==> src/rtl/led_pkg.sv <==
// led_pkg: shared types and helpers for the LED frame sequencer.
//   state_t  - sequencer FSM states
//   pixel_t  - packed GRB pixel {g, r, b}
//   scale_ch - per-channel brightness scaling, (c*(br+1))>>8
package led_pkg;
    localparam int CH_W  = 8;
    localparam int PIX_W = 3 * CH_W;

    typedef enum logic [2:0] {IDLE, LOAD, SEND, DRAIN, LATCH, DONE} state_t;

    typedef struct packed {
        logic [CH_W-1:0] g;
        logic [CH_W-1:0] r;
        logic [CH_W-1:0] b;
    } pixel_t;

    // br=255 multiplies by 256, so the shift returns c unchanged; br=0 gives 0.
    function automatic logic [CH_W-1:0] scale_ch(input logic [CH_W-1:0] c,
                                                 input logic [CH_W-1:0] br);
        logic [15:0] p;
        p = 16'(c) * (16'(br) + 16'd1);
        return p[15:8];
    endfunction
endpackage

==> src/rtl/led_frame_buf.sv <==
// led_frame_buf: DEPTH x 24-bit simple dual-port pixel RAM.
//   clk            - clock
//   wr_en/addr/data - write port; out-of-range addresses are dropped
//   rd_en/addr      - synchronous read request
//   rd_data         - read result, valid the cycle after rd_en, held otherwise
// No reset on the array or read register so it maps onto block RAM.
module led_frame_buf
    import led_pkg::*;
#(
    parameter int DEPTH = 16,
    parameter int AW    = 4
) (
    input  logic          clk,
    input  logic          wr_en,
    input  logic [AW-1:0] wr_addr,
    input  pixel_t        wr_data,
    input  logic          rd_en,
    input  logic [AW-1:0] rd_addr,
    output pixel_t        rd_data
);
    pixel_t mem [DEPTH];
    pixel_t rd_data_q;

    always_ff @(posedge clk) begin
        if (wr_en && ({1'b0, wr_addr} < (AW+1)'(DEPTH)))
            mem[wr_addr] <= wr_data;
        if (rd_en)
            rd_data_q <= mem[rd_addr];
    end

    assign rd_data = rd_data_q;
endmodule

==> src/rtl/led_frame_sequencer.sv <==
// led_frame_sequencer: streams a NUM_LEDS pixel buffer to the led_string
// driver, waits for the driver to drain, then holds the latch gap.
//   clk, rst               - clock, async active-low reset
//   wr_en/wr_addr/wr_data  - MCU-side buffer writes (any state)
//   frame_start            - request a frame; coalesces while busy
//   pix_data/valid/ready   - pixel handshake towards the driver
//   drv_idle               - driver has shifted out every accepted bit
//   busy, frame_done       - status; frame_done pulses at end of latch gap
// Optional: LED_BRIGHTNESS_EN adds brightness[7:0], sampled per pixel at LOAD.
module led_frame_sequencer
    import led_pkg::*;
#(
    parameter  int NUM_LEDS = 16,
    parameter  int CLK_HZ   = 48_000_000,
    parameter  int LATCH_US = 80,
    localparam int AW       = (NUM_LEDS > 1) ? $clog2(NUM_LEDS) : 1
) (
    input  logic          clk,
    input  logic          rst,
`ifdef LED_BRIGHTNESS_EN
    input  logic [7:0]    brightness,
`endif
    input  logic          wr_en,
    input  logic [AW-1:0] wr_addr,
    input  logic [23:0]   wr_data,
    input  logic          frame_start,
    output logic [23:0]   pix_data,
    output logic          pix_valid,
    input  logic          pix_ready,
    input  logic          drv_idle,
    output logic          busy,
    output logic          frame_done
);
    localparam int LATCH_CYCLES = (CLK_HZ / 1_000_000) * LATCH_US;
    // A zero gap still spends one cycle in LATCH.
    localparam int LC = (LATCH_CYCLES < 1) ? 1 : LATCH_CYCLES;
    localparam int CW = $clog2(LC + 1);
    localparam logic [AW-1:0] LAST_IDX = AW'(NUM_LEDS - 1);
    localparam logic [CW-1:0] LAST_CNT = CW'(LC - 1);

    state_t        state_q, state_d;
    logic [AW-1:0] idx_q, idx_d;
    logic [CW-1:0] cnt_q, cnt_d;
    logic          pending_q, pending_d;
    logic          pix_valid_q, pix_valid_d;
    logic          busy_q, busy_d;
    logic          frame_done_q, frame_done_d;
    logic          rd_en;
    pixel_t        rd_data;
    pixel_t        pix_out;

    led_frame_buf #(.DEPTH(NUM_LEDS), .AW(AW)) u_buf (
        .clk     (clk),
        .wr_en   (wr_en),
        .wr_addr (wr_addr),
        .wr_data (wr_data),
        .rd_en   (rd_en),
        .rd_addr (idx_q),
        .rd_data (rd_data)
    );

    always_comb begin
        state_d      = state_q;
        idx_d        = idx_q;
        cnt_d        = cnt_q;
        pending_d    = pending_q;
        pix_valid_d  = pix_valid_q;
        frame_done_d = 1'b0;
        rd_en        = 1'b0;
        if (frame_start && state_q != IDLE)
            pending_d = 1'b1;
        case (state_q)
            IDLE: if (frame_start) begin
                idx_d   = '0;
                state_d = LOAD;
            end
            LOAD: begin
                // Read result lands exactly as SEND begins.
                rd_en       = 1'b1;
                pix_valid_d = 1'b1;
                state_d     = SEND;
            end
            SEND: if (pix_ready) begin
                pix_valid_d = 1'b0;
                if (idx_q == LAST_IDX) begin
                    state_d = DRAIN;
                end else begin
                    idx_d   = idx_q + 1'b1;
                    state_d = LOAD;
                end
            end
            DRAIN: if (drv_idle) begin
                cnt_d   = '0;
                state_d = LATCH;
            end
            LATCH: begin
                if (cnt_q == LAST_CNT) begin
                    frame_done_d = 1'b1;
                    state_d      = DONE;
                end else begin
                    cnt_d = cnt_q + 1'b1;
                end
            end
            DONE: begin
                // A request arriving in this very cycle also restarts.
                if (pending_q || frame_start) begin
                    pending_d = 1'b0;
                    idx_d     = '0;
                    state_d   = LOAD;
                end else begin
                    state_d = IDLE;
                end
            end
            default: state_d = IDLE;
        endcase
        busy_d = (state_d != IDLE);
    end

    always_ff @(posedge clk or negedge rst) begin
        if (!rst) begin
            state_q      <= IDLE;
            idx_q        <= '0;
            cnt_q        <= '0;
            pending_q    <= 1'b0;
            pix_valid_q  <= 1'b0;
            busy_q       <= 1'b0;
            frame_done_q <= 1'b0;
        end else begin
            state_q      <= state_d;
            idx_q        <= idx_d;
            cnt_q        <= cnt_d;
            pending_q    <= pending_d;
            pix_valid_q  <= pix_valid_d;
            busy_q       <= busy_d;
            frame_done_q <= frame_done_d;
        end
    end

`ifdef LED_BRIGHTNESS_EN
    logic [7:0] bright_q, bright_d;

    always_comb begin
        bright_d = bright_q;
        if (state_q == LOAD)
            bright_d = brightness;
    end

    always_ff @(posedge clk or negedge rst) begin
        if (!rst) bright_q <= 8'd0;
        else      bright_q <= bright_d;
    end

    // Brightness and RAM word are both registered at the LOAD edge, so the
    // scaled pixel is ready in the first SEND cycle.
    always_comb begin
        pix_out.g = scale_ch(rd_data.g, bright_q);
        pix_out.r = scale_ch(rd_data.r, bright_q);
        pix_out.b = scale_ch(rd_data.b, bright_q);
    end
`else
    assign pix_out = rd_data;
`endif

    // RAM output has no reset; gating keeps pix_data at zero outside SEND.
    assign pix_data   = pix_valid_q ? pix_out : 24'd0;
    assign pix_valid  = pix_valid_q;
    assign busy       = busy_q;
    assign frame_done = frame_done_q;
endmodule

==> config.mk <==
export PLATFORM = asap7
export DESIGN_NAME = led_frame_sequencer
export DESIGN_NICKNAME = d
export VERILOG_FILES = /design/src/rtl/led_pkg.sv /design/src/rtl/led_frame_buf.sv /design/src/rtl/led_frame_sequencer.sv
export SDC_FILE = /design/constraint.sdc
export NUM_CORES = 1
export LEC_CHECK = 0
export ABC_AREA = 1
export ABC_CLOCK_PERIOD_IN_PS = 440
export BUFFER_PORTS_ARGS = -buffer_cell BUFx4_ASAP7_75t_R
export CORE_UTILIZATION = 37
export CORNER = BC
export CTS_CLUSTER_SIZE = 28
export DETAILED_ROUTE_END_ITERATION = 6
export HOLD_SLACK_MARGIN = 5.0
export SLEW_MARGIN = 20
export SYNTH_ARGS = -nofsm -noshare
export SYNTH_HDL_FRONTEND = slang
export SYNTH_HIERARCHICAL = 1
export SYNTH_MINIMUM_KEEP_SIZE = 0
export SYNTH_SLANG_ARGS = --single-unit
==> constraint.sdc <==
# times in ps, capacitances in fF
create_clock -name clk -period 440 [get_ports clk]
set_input_delay 44 -clock clk [delete_from_list [all_inputs] [get_ports clk]]
set_output_delay 44 -clock clk [all_outputs]
set_load 2 [all_outputs]
==> summary.md, run 1 <==
| Metric | Value |
|---|---|
| Clock-pin slew of the registers on the worst-case setup and hold paths | `between 10 and 15 ps` |
| Net count of the finished layout | `between 2000 and 3000` |
| Vias per Instance | `roughly 7.1` |
| Worst supply voltage drop on vdd | `slightly above 5 mV` |
| Syn-to-layout area delta | `5.85%` |
| Total cell area at the placement stage | `between 300 and 400 sq um` |
| DRC violations left | `0` |
| Post-synthesis average cell area | `0.122 sq um` |
| Result of the run | `finished, final reports clean` |
| Pwr Total | `between 5 and 6 mW` |
| CTS tree | `built` |
| Post-route clock skew | `7.42 ps` |
| Storage cell area | `~130 sq um` |
| Final-report max-slew violation count | `0` |
| Worst Setup EP | `u_buf/rd_data[19]` |
| Placed cells | `2809` |
| Die footprint | `between 900 and 1000 sq um` |
| Global-route wire length before repair | `roughly 10000 um` |
| FF+latch count, synth | `about 430` |
| Required time reported for the critical path endpoint | `498 ps` |
| Post-Syn Area | `around 320 sq um` |
| Top-level port count | `61` |
| Number of buffers created by CTS | `23` |
| Largest stage delay on the critical path | `around 70 ps` |
| Final worst setup slack | `~140 ps` |
| Crit-path max FO | `35` |
| DPL Wire Length | `approximately 4200 um` |
| Reported leakage power | `approximately 190 nW` |
| Top-area cell type share of the netlist area | `roughly 37%` |
| Clock sinks | `roughly 430` |
| Clock insertion delay at the later pin of the skew report | `between 70 and 80 ps` |
| Worst setup path start | `idx_q[0]` |
| Number of fill cells in the layout | `4071` |
| Average routed wire per standard cell | `roughly 2.4 um` |
| Sort of element at the end of the critical path | `flip-flop` |
| Number of placement rows | `approximately 110` |
| CP max stage cell | `INVx3_ASAP7_75t_R` |
| Reg2Reg Capture Point | `u_buf/rd_data[19]` |
| Worst slack, placed | `139 ps` |
| Hold Worst Slack | `between 10 and 15 ps` |
| Setup Viol. Count Final | `0` |
| Setup TNS | `0 ps` |
| Max_cap viols | `0` |
| TritonRoute pass-1 iters | `4` |
| Largest net degree at the start of global routing | `64` |
| Count of buffers inserted at the top-level ports | `60` |
| Critical Path Source Type | `flip-flop` |
| CP Cell Sequence | `INVx3 -> INVx3 -> BUFx3 -> NAND2x1 -> NAND2x1 -> NAND2x1 -> AOI21x1 -> AOI21x1 -> AOI21x1` |
| Period Utilization, post-route | `a little under 70%` |
| Arrival time at the worst endpoint | `approximately 360 ps` |
| Slew margin rel. | `between 30% and 40%` |
| Die extent in x | `~31 um` |
| Final weighted congestion of routability-driven global placement | `about 0.55` |
| Post-route standard cell area excluding fillers | `~340 sq um` |
| Area of combinational cells with multiple inputs | `about 160 sq um` |
| Actual slew at the worst max-slew pin | `between 200 and 250 ps` |
| Initial Util | `a little under two fifths` |
| Layout cell share with drive strength beyond 1 | `between 10 and 15%` |
| Reg-to-reg slack, setup | `approximately 140 ps` |
| Via count of the first global-routing pass | `18773` |
| Synth warnings | `33` |
| Final standard cell utilization of the core | `between 30% and 40%` |
| CTS resizes | `0` |
| Number of cells in the finished layout apart from fillers | `2910` |
| Power per unit of standard cell area | `16300 nW/um^2` |
| Maximum clock rate | `around 3300 MHz` |
| Post-route minimum period | `a little over 300 ps` |
| H-tree depth | `1` |
| Worst Path Class, Setup | `flip-flop to flip-flop` |
| Clock tree root buffer cell | `BUFx8_ASAP7_75t_R` |
| Global routing usage summed across all routing layers | `between 8 and 9%` |
| Number of nets with antenna violations after routing | `0` |
| Overall via count from detail_route | `a little over 20000` |
| Count of mapped cells out of synthesis | `between 2000 and 3000` |
| Maximum count of clock buffers along a single path | `3` |
| Reg2Reg Launch Point | `idx_q[0]` |
| Standard cell core area | `around 850 sq um` |
| Path class of the lowest-slack min-delay path | `input port to flip-flop` |
| Detailed Route WL | `~7000 um` |
| Antenna diode count | `0` |
| Top area cells in the synthesized netlist | `DFFHQNx1_ASAP7_75t_R, NOR2x1_ASAP7_75t_R, NAND2x1_ASAP7_75t_R, AO21x1_ASAP7_75t_R, AOI21x1_ASAP7_75t_R` |
| Final hold viol count | `0` |
| Initial detailed-routing violation count | `between 300 and 400` |
| DIE HEIGHT | `31.3 um` |
| Largest area contributor in the netlist | `DFFHQNx1_ASAP7_75t_R` |
| Post-synthesis cell type count | `35` |
| Grt total ovfl | `0` |
| RSZ-0062 raised after global routing | `false` |
| Depth of the worst register-to-register path | `9` |
| Seq/Total Area, Yosys | `40.1%` |
==> worst max-delay path, delay by kind of cell (launching register included) <==
kind                   cells  cell delay, ps
flip-flops                 1              58
AO/OA/AOI/OAI              3              33
buffers and inverters      3             155
AND/OR/NAND/NOR            3              31
==> cells by family (layout without fill, tap and decap cells) <==
family / after synthesis / after routing / synth area share, %
buf+inv: 554 / 570 / 10.1
compound gates: 819 / 819 / 27.4
flops: 431 / 431 / 40.1
simple gates: 787 / 787 / 21.9
xor+xnor: 9 / 9 / 0.453
other cells: 1 / 23 / 0.0137
==> area by class of cell <==
| class | count | share of cell area (%) |
|---|---|---|
| Sequential cell | 431 | 37.9 |
| Clock buffer | 36 | 2.77 |
| Clock inverter | 6 | 0.238 |
| Tap cell | 271 | 2.34 |
| Inverter | 363 | 4.79 |
| Timing Repair Buffer | 165 | 4.67 |
| Multi-Input combinational cell | 1615 | 47.0 |
| Tie cell | 23 | 0.298 |
==> layout by cell type, fill, tap and decap left out, drive strengths merged <==
cell / n
OR4: 2
INV: 368
TIEHI: 23
AND2: 31
XNOR2: 3
DFFHQN: 408
AND3: 8
OAI21: 104
OA21: 118
AOI211: 48
DFFASRHQN: 23
NOR2: 373
AO22: 4
XOR2: 6
OR2: 1
NOR3: 2
CKINVDC: 1
OA211: 1
BUF: 201
AO21: 324
AOI21: 217
NAND2: 367
OAI22: 3
NAND3: 3
==> worst min-delay path by stage <==
| stage | startpoint | end | depth (start not counted) |
|---|---|---|---|
| 2_1_floorplan | rst | busy | 0 |
| 3_3_place_gp | u_buf/rd_data[10] | u_buf/rd_data[10] | 3 |
| 3_5_place_dp | u_buf/rd_data[10] | u_buf/rd_data[10] | 3 |
| 4_1_cts | wr_data[5] | u_buf/mem[10][5] | 3 |
| 5_1_grt | wr_data[12] | u_buf/mem[2][12] | 3 |
| 6_report | wr_data[12] | u_buf/mem[2][12] | 3 |
==> synth_stat cells, drive strengths merged <==
cell type,count
DFFHQN,408
NOR2,373
NAND2,367
INV,363
AO21,324
AOI21,217
BUF,191
OA21,118
OAI21,104
AOI211,48
AND2,31
DFFASRHQN,23
AND3,8
XOR2,6
AO22,4
NAND3,3
OAI22,3
XNOR2,3
NOR3,2
OR4,2
OA211,1
OR2,1
TIEHI,1
==> state kept, by name (all words and copies together) (netlist names) <==
name           count
state_q            3
u_buf/rd_data     24
busy               1
pix_valid          1
cnt_q             12
idx_q              4
u_buf/mem        384
pending_q          1
frame_done         1
==> per-layer routing <==
layer  up-vias  wire length (um)  global-route usage (%)
M7           -                 0                       0
M6           0                 0                       0
M5           0                86                   0.960
M4          76               502                    1.32
M3         783              3320                    17.4
M2       11595              3010                    21.4
M1        8174                 -                       -
==> power by group <==
| group | total (mW) | switching, mW | internal [mW] |
|---|---|---|---|
| registers | 2.22 | 0.171 | 2.05 |
| logic | 2.12 | 1.23 | 0.891 |
| clock network | 1.15 | 0.541 | 0.606 |
==> what timing repair did <==
item | CTS | global route
hold endpoints to repair | 135 | 1
setup buffers | 0 | 0
hold buffers | 57 | 1
(Power assumes the default switching activity.)
==> inputs of run 2 (changes only) <==
Settings changed: ABC_AREA 1 to 0, ABC_CLOCK_PERIOD_IN_PS 440 to 260.
Clock period 440 ps to 260 ps, I/O delays scaled along.
==> run 2 against run 1 <==
Against the previous run:
- utilization rose by 1.1 points
- largest power group unchanged
- clock skew rose by 0.54 ps
- highest routed layer unchanged
- first-iteration DRC count rose by 30%
- non-clock buffer count rose by 39
- power rose by 27%
- area after synthesis fell by 12%
- clock power rose by 62%
- via count fell by 10%
==> summary.md, run 2 <==
| Metric | Value |
|---|---|
| Result of the run | `finished, final reports clean` |
| RSZ-0062 raised after global routing | `false` |
| Antenna diode count | `0 (unchanged)` |
| Setup Viol. Count Final | `0 (unchanged)` |
| Top-area cell type share of the netlist area | `42.4% (+5.0 points)` |
| H-tree depth | `1 (unchanged)` |
| Top-level port count | `61 (unchanged)` |
| Number of buffers created by CTS | `22 (-4.3%)` |
| Most frequent cells in the layout | `DFFHQNx1_ASAP7_75t_R, AO21x1_ASAP7_75t_R, NOR2x1_ASAP7_75t_R` |
| Actual slew at the worst max-slew pin | `102 ps (-122 ps)` |
| Fraction of the mapped netlist area in simple logic gates | `26.0% (+4.1 points)` |
| Post-synthesis cell type count | `35 (unchanged)` |
| Sort of element at the end of the critical path | `flip-flop` |
| Clock-pin slew of the registers on the worst-case setup and hold paths | `20 ps (+5 ps)` |
| Crit-path max FO | `48 (+37%)` |
| Slew margin rel. | `68.3% (+38 points)` |
| Final standard cell utilization of the core | `40.6% (+1.1 points)` |
| Syn-to-layout area delta | `8.32%` |
| DRC violations left | `0 (unchanged)` |
| Final-report max-slew violation count | `0 (unchanged)` |
| Clock tree root buffer cell | `BUFx8_ASAP7_75t_R` |
| Die extent in x | `29.6 um (-5.7%)` |
| Clock insertion delay at the later pin of the skew report | `73 ps (about the same)` |
| Worst supply voltage drop on vdd | `8.12 mV (+56%)` |
| Post-route standard cell area excluding fillers | `304 sq um (-9.7%)` |
| Most common library cell in the layout ignoring fill and taps | `DFFHQNx1_ASAP7_75t_R` |
| Share of synthesized registers carrying an async set or reset | `5.34% (unchanged)` |
| Adder-cell area share of the yosys netlist | `0% (unchanged)` |
| Final hold viol count | `0 (unchanged)` |
| Die footprint | `873 sq um (-11%)` |
| CTS tree | `built` |
| Post-synthesis average cell area | `0.129 sq um (+5.6%)` |
| Clock sinks | `431 (unchanged)` |
| Global-route wire length before repair | `9410 um (-10%)` |
| Most repeated cell in the gate-level netlist after synthesis | `DFFHQNx1_ASAP7_75t_R` |
| Power per unit of standard cell area | `22900 nW/um^2 (+41%)` |
| Period Utilization, post-route | `97.8% (+28 points)` |
| TritonRoute pass-1 iters | `4 (unchanged)` |
| Standard cell core area | `750 sq um (-12%)` |
| Post-route clock skew | `7.96 ps (+0.539 ps)` |
| Total cell area at the placement stage | `290 sq um (-10%)` |
| Hold Worst Slack | `8.56 ps (-2.64 ps)` |
| Initial detailed-routing violation count | `487 (+30%)` |
| Critical Path Source Type | `flip-flop` |
| Maximum count of clock buffers along a single path | `3 (unchanged)` |
| Post-Syn Area | `281 sq um (-12%)` |
| Synth warnings | `33 (unchanged)` |
| Average routed wire per standard cell | `2.49 um (+4.7%)` |
| Complex-gate fraction of the synthesized area | `20.9% (-6.5 points)` |
| Initial Util | `37.5% (+0.17 points)` |
| Top area cells in the synthesized netlist | `DFFHQNx1_ASAP7_75t_R, AO21x1_ASAP7_75t_R, NOR2x1_ASAP7_75t_R, NAND2x1_ASAP7_75t_R, OA211x2_ASAP7_75t_R` |
| Max_cap viols | `0 (unchanged)` |
| Maximum clock rate | `3930 MHz (+20%)` |
| Grt total ovfl | `0 (unchanged)` |
| FF+latch count, synth | `431 (unchanged)` |
| Largest area contributor in the netlist | `DFFHQNx1_ASAP7_75t_R` |
| Most used flip-flop cell after synthesis | `DFFHQNx1_ASAP7_75t_R` |
| Top cell types by occurrence after synthesis | `DFFHQNx1_ASAP7_75t_R, AO21x1_ASAP7_75t_R, NOR2x1_ASAP7_75t_R, NAND2x1_ASAP7_75t_R, BUFx2_ASAP7_75t_R` |
| Xor/xnor share of the synthesized area | `0.171% (-0.28 points)` |
| Required time reported for the critical path endpoint | `326 ps (-172 ps)` |
| Number of placement rows | `101 (-6.5%)` |
| Dominant combinational cell family by area after synthesis | `simple AND/OR/NAND/NOR gates` |
| Count of mapped cells out of synthesis | `2174 (-16%)` |
| Number of nets with antenna violations after routing | `0 (unchanged)` |
| CTS resizes | `0 (unchanged)` |
| Register with the highest flop count | `u_buf/mem` |
| Largest net degree at the start of global routing | `49 (-23%)` |
| Worst Path Class, Setup | `flip-flop to flip-flop` |
| Reported leakage power | `193 nW (+0.97%)` |
| DIE HEIGHT | `29.6 um (-5.7%)` |
| Seq/Total Area, Yosys | `45.5% (+5.4 points)` |
| Max FFs per register | `384 (unchanged)` |
| Pwr Total | `6.98 mW (+27%)` |
| Overall via count from detail_route | `18570 (-10%)` |
| Net count of the finished layout | `2277 (-14%)` |
| Detailed Route WL | `6250 um (-9.7%)` |
| Setup TNS | `0 ps (unchanged)` |
| Path class of the lowest-slack min-delay path | `input port to flip-flop` |
| DPL Wire Length | `3920 um (-7.4%)` |
| Final weighted congestion of routability-driven global placement | `0.556 (+1.3%)` |
| Via count of the first global-routing pass | `16718 (-11%)` |
| Layout cell share with drive strength beyond 1 | `21.3% (+6.6 points)` |
| Count of buffers inserted at the top-level ports | `60 (unchanged)` |
| Global routing usage summed across all routing layers | `8.48% (-0.0096 points)` |
| Arrival time at the worst endpoint | `320 ps (-43 ps)` |
| Vias per Instance | `7.40 (+4.4%)` |
| Post-route minimum period | `254 ps (-50.8 ps)` |
## run 2: cell types whose count changed after synthesis, sizes merged, moves of 12 or more
cell,delta
OA211,+125
OR3,+12
AOI211,-46
AO33,+48
NOR2,+19
OA21,-112
OAI21,-100
NAND2,-73
AOI21,-213
AO21,+68
INV,-214
OR4,+52
## run 2: kinds of logic after synthesis
group | after synthesis
AOI/OAI and AO/OA | 588
xor gates and xnor gates | 3
buffers and inverters | 330
DFF | 431
other | 1
and+or+nand+nor | 821
## run 2: where the power goes
| group | leakage (nW) | internal [mW] | switching, mW | total, mW |
|---|---|---|---|---|
| Sequential | 65.3 | 3.37 | 0.469 | 3.84 |
| Clock | 9.11 | 0.965 | 0.891 | 1.86 |
| Combinational | 119 | 0.798 | 0.483 | 1.28 |
| Total | 193 | 5.13 | 1.84 | 6.98 |
## run 2: layout make-up
cell class | count | area [sq um]
tie | 23 | 1.01
multi-input combinational | 1412 | 132
clock buffer | 32 | 8.78
inverter | 149 | 6.63
sequential | 431 | 128
clock inverter | 6 | 0.714
fill | 3550 | 445
timing repair buffer | 204 | 19.6
tap | 253 | 7.38
## run 2: stage by stage
| stage | setup slack, ps | instances |
|---|---|---|
| 2_1_floorplan | 34.7 | 2196 |
| 3_3_place_gp | 22.3 | 2407 |
| 5_1_grt | 5.66 | 2510 |
| 3_5_place_dp | 20.5 | 2407 |
| 4_1_cts | 21.7 | 2509 |
| 6_report | 5.83 | 2510 |
## run 2: repair_timing
item                                   4_1_cts  5_1_grt
endpoints found under the hold margin      418        1
setup buffers                                0        0
hold buffers                                64        1
## run 2: critical path, cell delays in order (launching register included)
cell and delay (ps):
DFFASRHQNx1_ASAP7_75t_R 51, INVx1_ASAP7_75t_R 31, NOR2x1_ASAP7_75t_R 18, BUFx6f_ASAP7_75t_R 26, AO33x2_ASAP7_75t_R 49, OR4x1_ASAP7_75t_R 25
OA211x2_ASAP7_75t_R 27
## run 2: worst paths after layout
path,slack (ps),to,depth (start not counted),startpoint
min in group asynchronous,11,frame_done,5,rst
setup / recovery,6,u_buf/rd_data[10],6,idx_q[0]
hold / removal,9,u_buf/mem[7][11],3,wr_addr[0]
hold reg to reg,44,pending_q,1,pending_q
max in group asynchronous,221,cnt_q[1],5,rst
setup reg to reg,6,u_buf/rd_data[10],6,idx_q[0]
## run 2: routing by layer
layer | track usage [%] | up-vias | wire [um]
M1 | - | 7348 | -
M3 | 18.3 | 819 | 3150
M6 | 0 | 0 | 0
M2 | 20.0 | 10312 | 2540
M4 | 1.52 | 91 | 453
M7 | 0 | - | 0
M5 | 1.30 | 0 | 109
==> inputs of run 3 (changes only) <==
Settings changed: SETUP_SLACK_MARGIN set to 30.0.
==> run 3 against run 2 <==
Against the previous run:
- global-route usage is essentially flat
- clock skew grew 0.30 ps
- clock power is essentially flat
- critical path depth grew 1
- largest power group unchanged
- utilization grew 0.36 points
- power is essentially flat
- final area grew 0.90%
- fmax grew 7.8%
- combinational power is essentially flat
- hold slack lost 0.25 ps
- routed wire length grew 1.9%
==> summary.md, run 3 (synthesis results as in run 2) <==
| Metric | Value |
|---|---|
| Via count of the first global-routing pass | `16740 (+0.13%)` |
| Placed cells | `2407 (unchanged)` |
| Antenna diode count | `0 (unchanged)` |
| Slew margin rel. | `66.1% (-2.2 points)` |
| DRC violations left | `0 (unchanged)` |
| CTS tree | `built` |
| Reg2Reg Launch Point | `idx_q[1]` |
| Grt total ovfl | `0 (unchanged)` |
| Pwr Total | `6.98 mW (about the same)` |
| Crit-path max FO | `26 (-46%)` |
| Worst Path Class, Setup | `flip-flop to flip-flop` |
| Clock tree root buffer cell | `BUFx8_ASAP7_75t_R` |
| Standard cell core area | `750 sq um (unchanged)` |
| Clock power frac | `26.6% (about the same)` |
| Final weighted congestion of routability-driven global placement | `0.556 (unchanged)` |
| Setup Viol. Count Final | `0 (unchanged)` |
| Actual slew at the worst max-slew pin | `108 ps (+6.88 ps)` |
| Detailed Route WL | `6360 um (+1.9%)` |
| Worst hold path stage count | `3 (unchanged)` |
| Net count of the finished layout | `2289 (+0.53%)` |
| Largest net degree at the start of global routing | `49 (unchanged)` |
| Arrival time at the worst endpoint | `301 ps (-19 ps)` |
| Clock insertion delay at the later pin of the skew report | `73 ps (about the same)` |
| Power share of the combinational group | `18.4% (about the same)` |
| Post-route standard cell area excluding fillers | `307 sq um (+0.90%)` |
| Critical Path Source Type | `flip-flop` |
| Die footprint | `873 sq um (unchanged)` |
| Worst setup path start | `idx_q[1]` |
| Final hold viol count | `0 (unchanged)` |
| RSZ-0062 raised after global routing | `true` |
| Sort of element at the end of the critical path | `flip-flop` |
| Number of nets with antenna violations after routing | `0 (unchanged)` |
| Clock sinks | `431 (unchanged)` |
| Final-report max-slew violation count | `0 (unchanged)` |
| Number of cells in the finished layout apart from fillers | `2522 (+0.48%)` |
| Total cell area at the placement stage | `290 sq um (unchanged)` |
| DPL Wire Length | `3920 um (unchanged)` |
| Switching share of total power | `26.4% (+0.038 points)` |
| Overall via count from detail_route | `18685 (+0.62%)` |
| Clock-pin slew of the registers on the worst-case setup and hold paths | `20 ps (about the same)` |
| Period Utilization, post-route | `90.7% (-7.1 points)` |
| Power per unit of standard cell area | `22700 nW/um^2 (-0.84%)` |
| Top-level port count | `61 (unchanged)` |
| Number of placement rows | `101 (unchanged)` |
| Reported leakage power | `197 nW (+2.1%)` |
| Max_cap viols | `0 (unchanged)` |
| Register with the highest flop count | `u_buf/mem` |
| Switch Pwr | `1.85 mW (+0.19%)` |
| Layout cell share with drive strength beyond 1 | `21.8% (+0.55 points)` |
| Reg-to-reg slack, setup | `24 ps (+18 ps)` |
| Global routing usage summed across all routing layers | `8.49% (about the same)` |
| Die extent in x | `29.6 um (unchanged)` |
| Max FFs per register | `384 (unchanged)` |
| H-tree depth | `1 (unchanged)` |
| Global-route wire length before repair | `9420 um (+0.12%)` |
| Initial Util | `37.5% (unchanged)` |
| Path class of the lowest-slack min-delay path | `input port to flip-flop` |
| Depth of the worst register-to-register path | `7 (+1)` |
| Int Pwr | `5.13 mW (about the same)` |
| Maximum count of clock buffers along a single path | `3 (unchanged)` |
| Average routed wire per standard cell | `2.52 um (+1.4%)` |
| Count of buffers inserted at the top-level ports | `60 (unchanged)` |
| Maximum clock rate | `4240 MHz (+7.8%)` |
| DIE HEIGHT | `29.6 um (unchanged)` |
| Setup TNS | `0 ps (unchanged)` |
| Initial detailed-routing violation count | `497 (+2.1%)` |
| Final standard cell utilization of the core | `41.0% (+0.36 points)` |
| TritonRoute pass-1 iters | `4 (unchanged)` |
| Number of buffers created by CTS | `22 (unchanged)` |
| Result of the run | `finished, final reports clean` |
| Post-route minimum period | `236 ps (-18.3 ps)` |
| Sequential share of power | `55.0% (about the same)` |
| Required time reported for the critical path endpoint | `325 ps (about the same)` |
| Most frequent cells in the layout | `DFFHQNx1_ASAP7_75t_R, AO21x1_ASAP7_75t_R, NOR2x1_ASAP7_75t_R` |
| Worst Hold Launch | `wr_addr[0]` |
| Vias per Instance | `7.41 (+0.14%)` |
| Reg2Reg Capture Point | `u_buf/rd_data[6]` |
| Most common library cell in the layout ignoring fill and taps | `DFFHQNx1_ASAP7_75t_R` |
| Worst min-delay path endpoint | `u_buf/mem[7][11]` |
| Number of fill cells in the layout | `3552 (+0.056%)` |
| Post-route clock skew | `8.26 ps (+0.304 ps)` |
| Syn-to-layout area delta | `9.29%` |
| Worst supply voltage drop on vdd | `8.10 mV (-0.22%)` |
[run 3: final cells by class]
| class | instances | area [sq um] | share of cell area [%] |
|---|---|---|---|
| Tap cell | 253 | 7.38 | 2.40 |
| Clock buffer | 32 | 8.78 | 2.86 |
| Multi-Input combinational cell | 1412 | 133 | 43.4 |
| Clock inverter | 6 | 0.714 | 0.233 |
| Sequential cell | 431 | 128 | 41.6 |
| Timing Repair Buffer | 216 | 21.6 | 7.05 |
| Tie cell | 23 | 1.01 | 0.328 |
| Inverter | 149 | 6.66 | 2.17 |
[run 3: how the worst max path moves through the flow]
stage                     cells past startpoint  slack [ps]          endpoint
after floorplan                               7          35  u_buf/rd_data[1]
after global placement                        7          22  u_buf/rd_data[4]
after detailed placement                      7          20  u_buf/rd_data[4]
after CTS                                     4          32       pix_data[3]
after global routing                          7          26  u_buf/rd_data[6]
final                                         7          24  u_buf/rd_data[6]
[run 3: routing by layer]
| metal | vias to the layer above | wire length [um] | GRT usage [%] |
|---|---|---|---|
| M6 | 2 | 0 | 0 |
| M7 | - | 6 | 0 |
| M4 | 86 | 458 | 1.49 |
| M2 | 10429 | 2590 | 20.0 |
| M3 | 794 | 3210 | 18.3 |
| M5 | 2 | 100 | 1.30 |
| M1 | 7372 | - | - |
[run 3: per-stage QoR]
| stage | hold WS, ps | worst slack (ps) |
|---|---|---|
| final | 8.31 | 24.2 |
| after global routing | 5.08 | 26.4 |
| after CTS | 5.04 | 31.6 |
| after detailed placement | 34.5 | 20.5 |
| after global placement | 34.3 | 22.3 |
| after floorplan | 9.10 | 34.7 |
[run 3: repair_timing]
| action | in CTS | in global routing |
|---|---|---|
| gates resized for setup | 4 | 30 |
| setup endpoints to repair | 29 | 32 |
| setup buffers | 2 | 6 |
| pin swaps | 0 | 16 |
| endpoints found under the hold margin | 418 | 1 |
| hold buffers | 64 | 1 |
| cloned | 0 | 4 |
[run 3: power groups by stage]
| stage | Clock [mW] | Sequential, mW | Combinational [mW] |
|---|---|---|---|
| 4_1_cts | 1.87 | 3.85 | 1.28 |
| 6_report | 1.86 | 3.84 | 1.28 |
| 5_1_grt | 1.94 | 3.87 | 1.35 |
| 3_5_place_dp | 0 | 3.92 | 1.25 |
| 2_1_floorplan | 0 | 3.88 | 1.15 |
| 3_3_place_gp | 0 | 3.92 | 1.24 |
[run 3: critical path, stage by stage, from the launching register on]
cell	delay, ps
DFFASRHQNx1_ASAP7_75t_R	51
INVx3_ASAP7_75t_R	15
BUFx6f_ASAP7_75t_R	22
BUFx6f_ASAP7_75t_R	29
NAND2x1_ASAP7_75t_R	8
AO33x2_ASAP7_75t_R	29
OR4x1_ASAP7_75t_R	24
OA211x2_ASAP7_75t_R	27
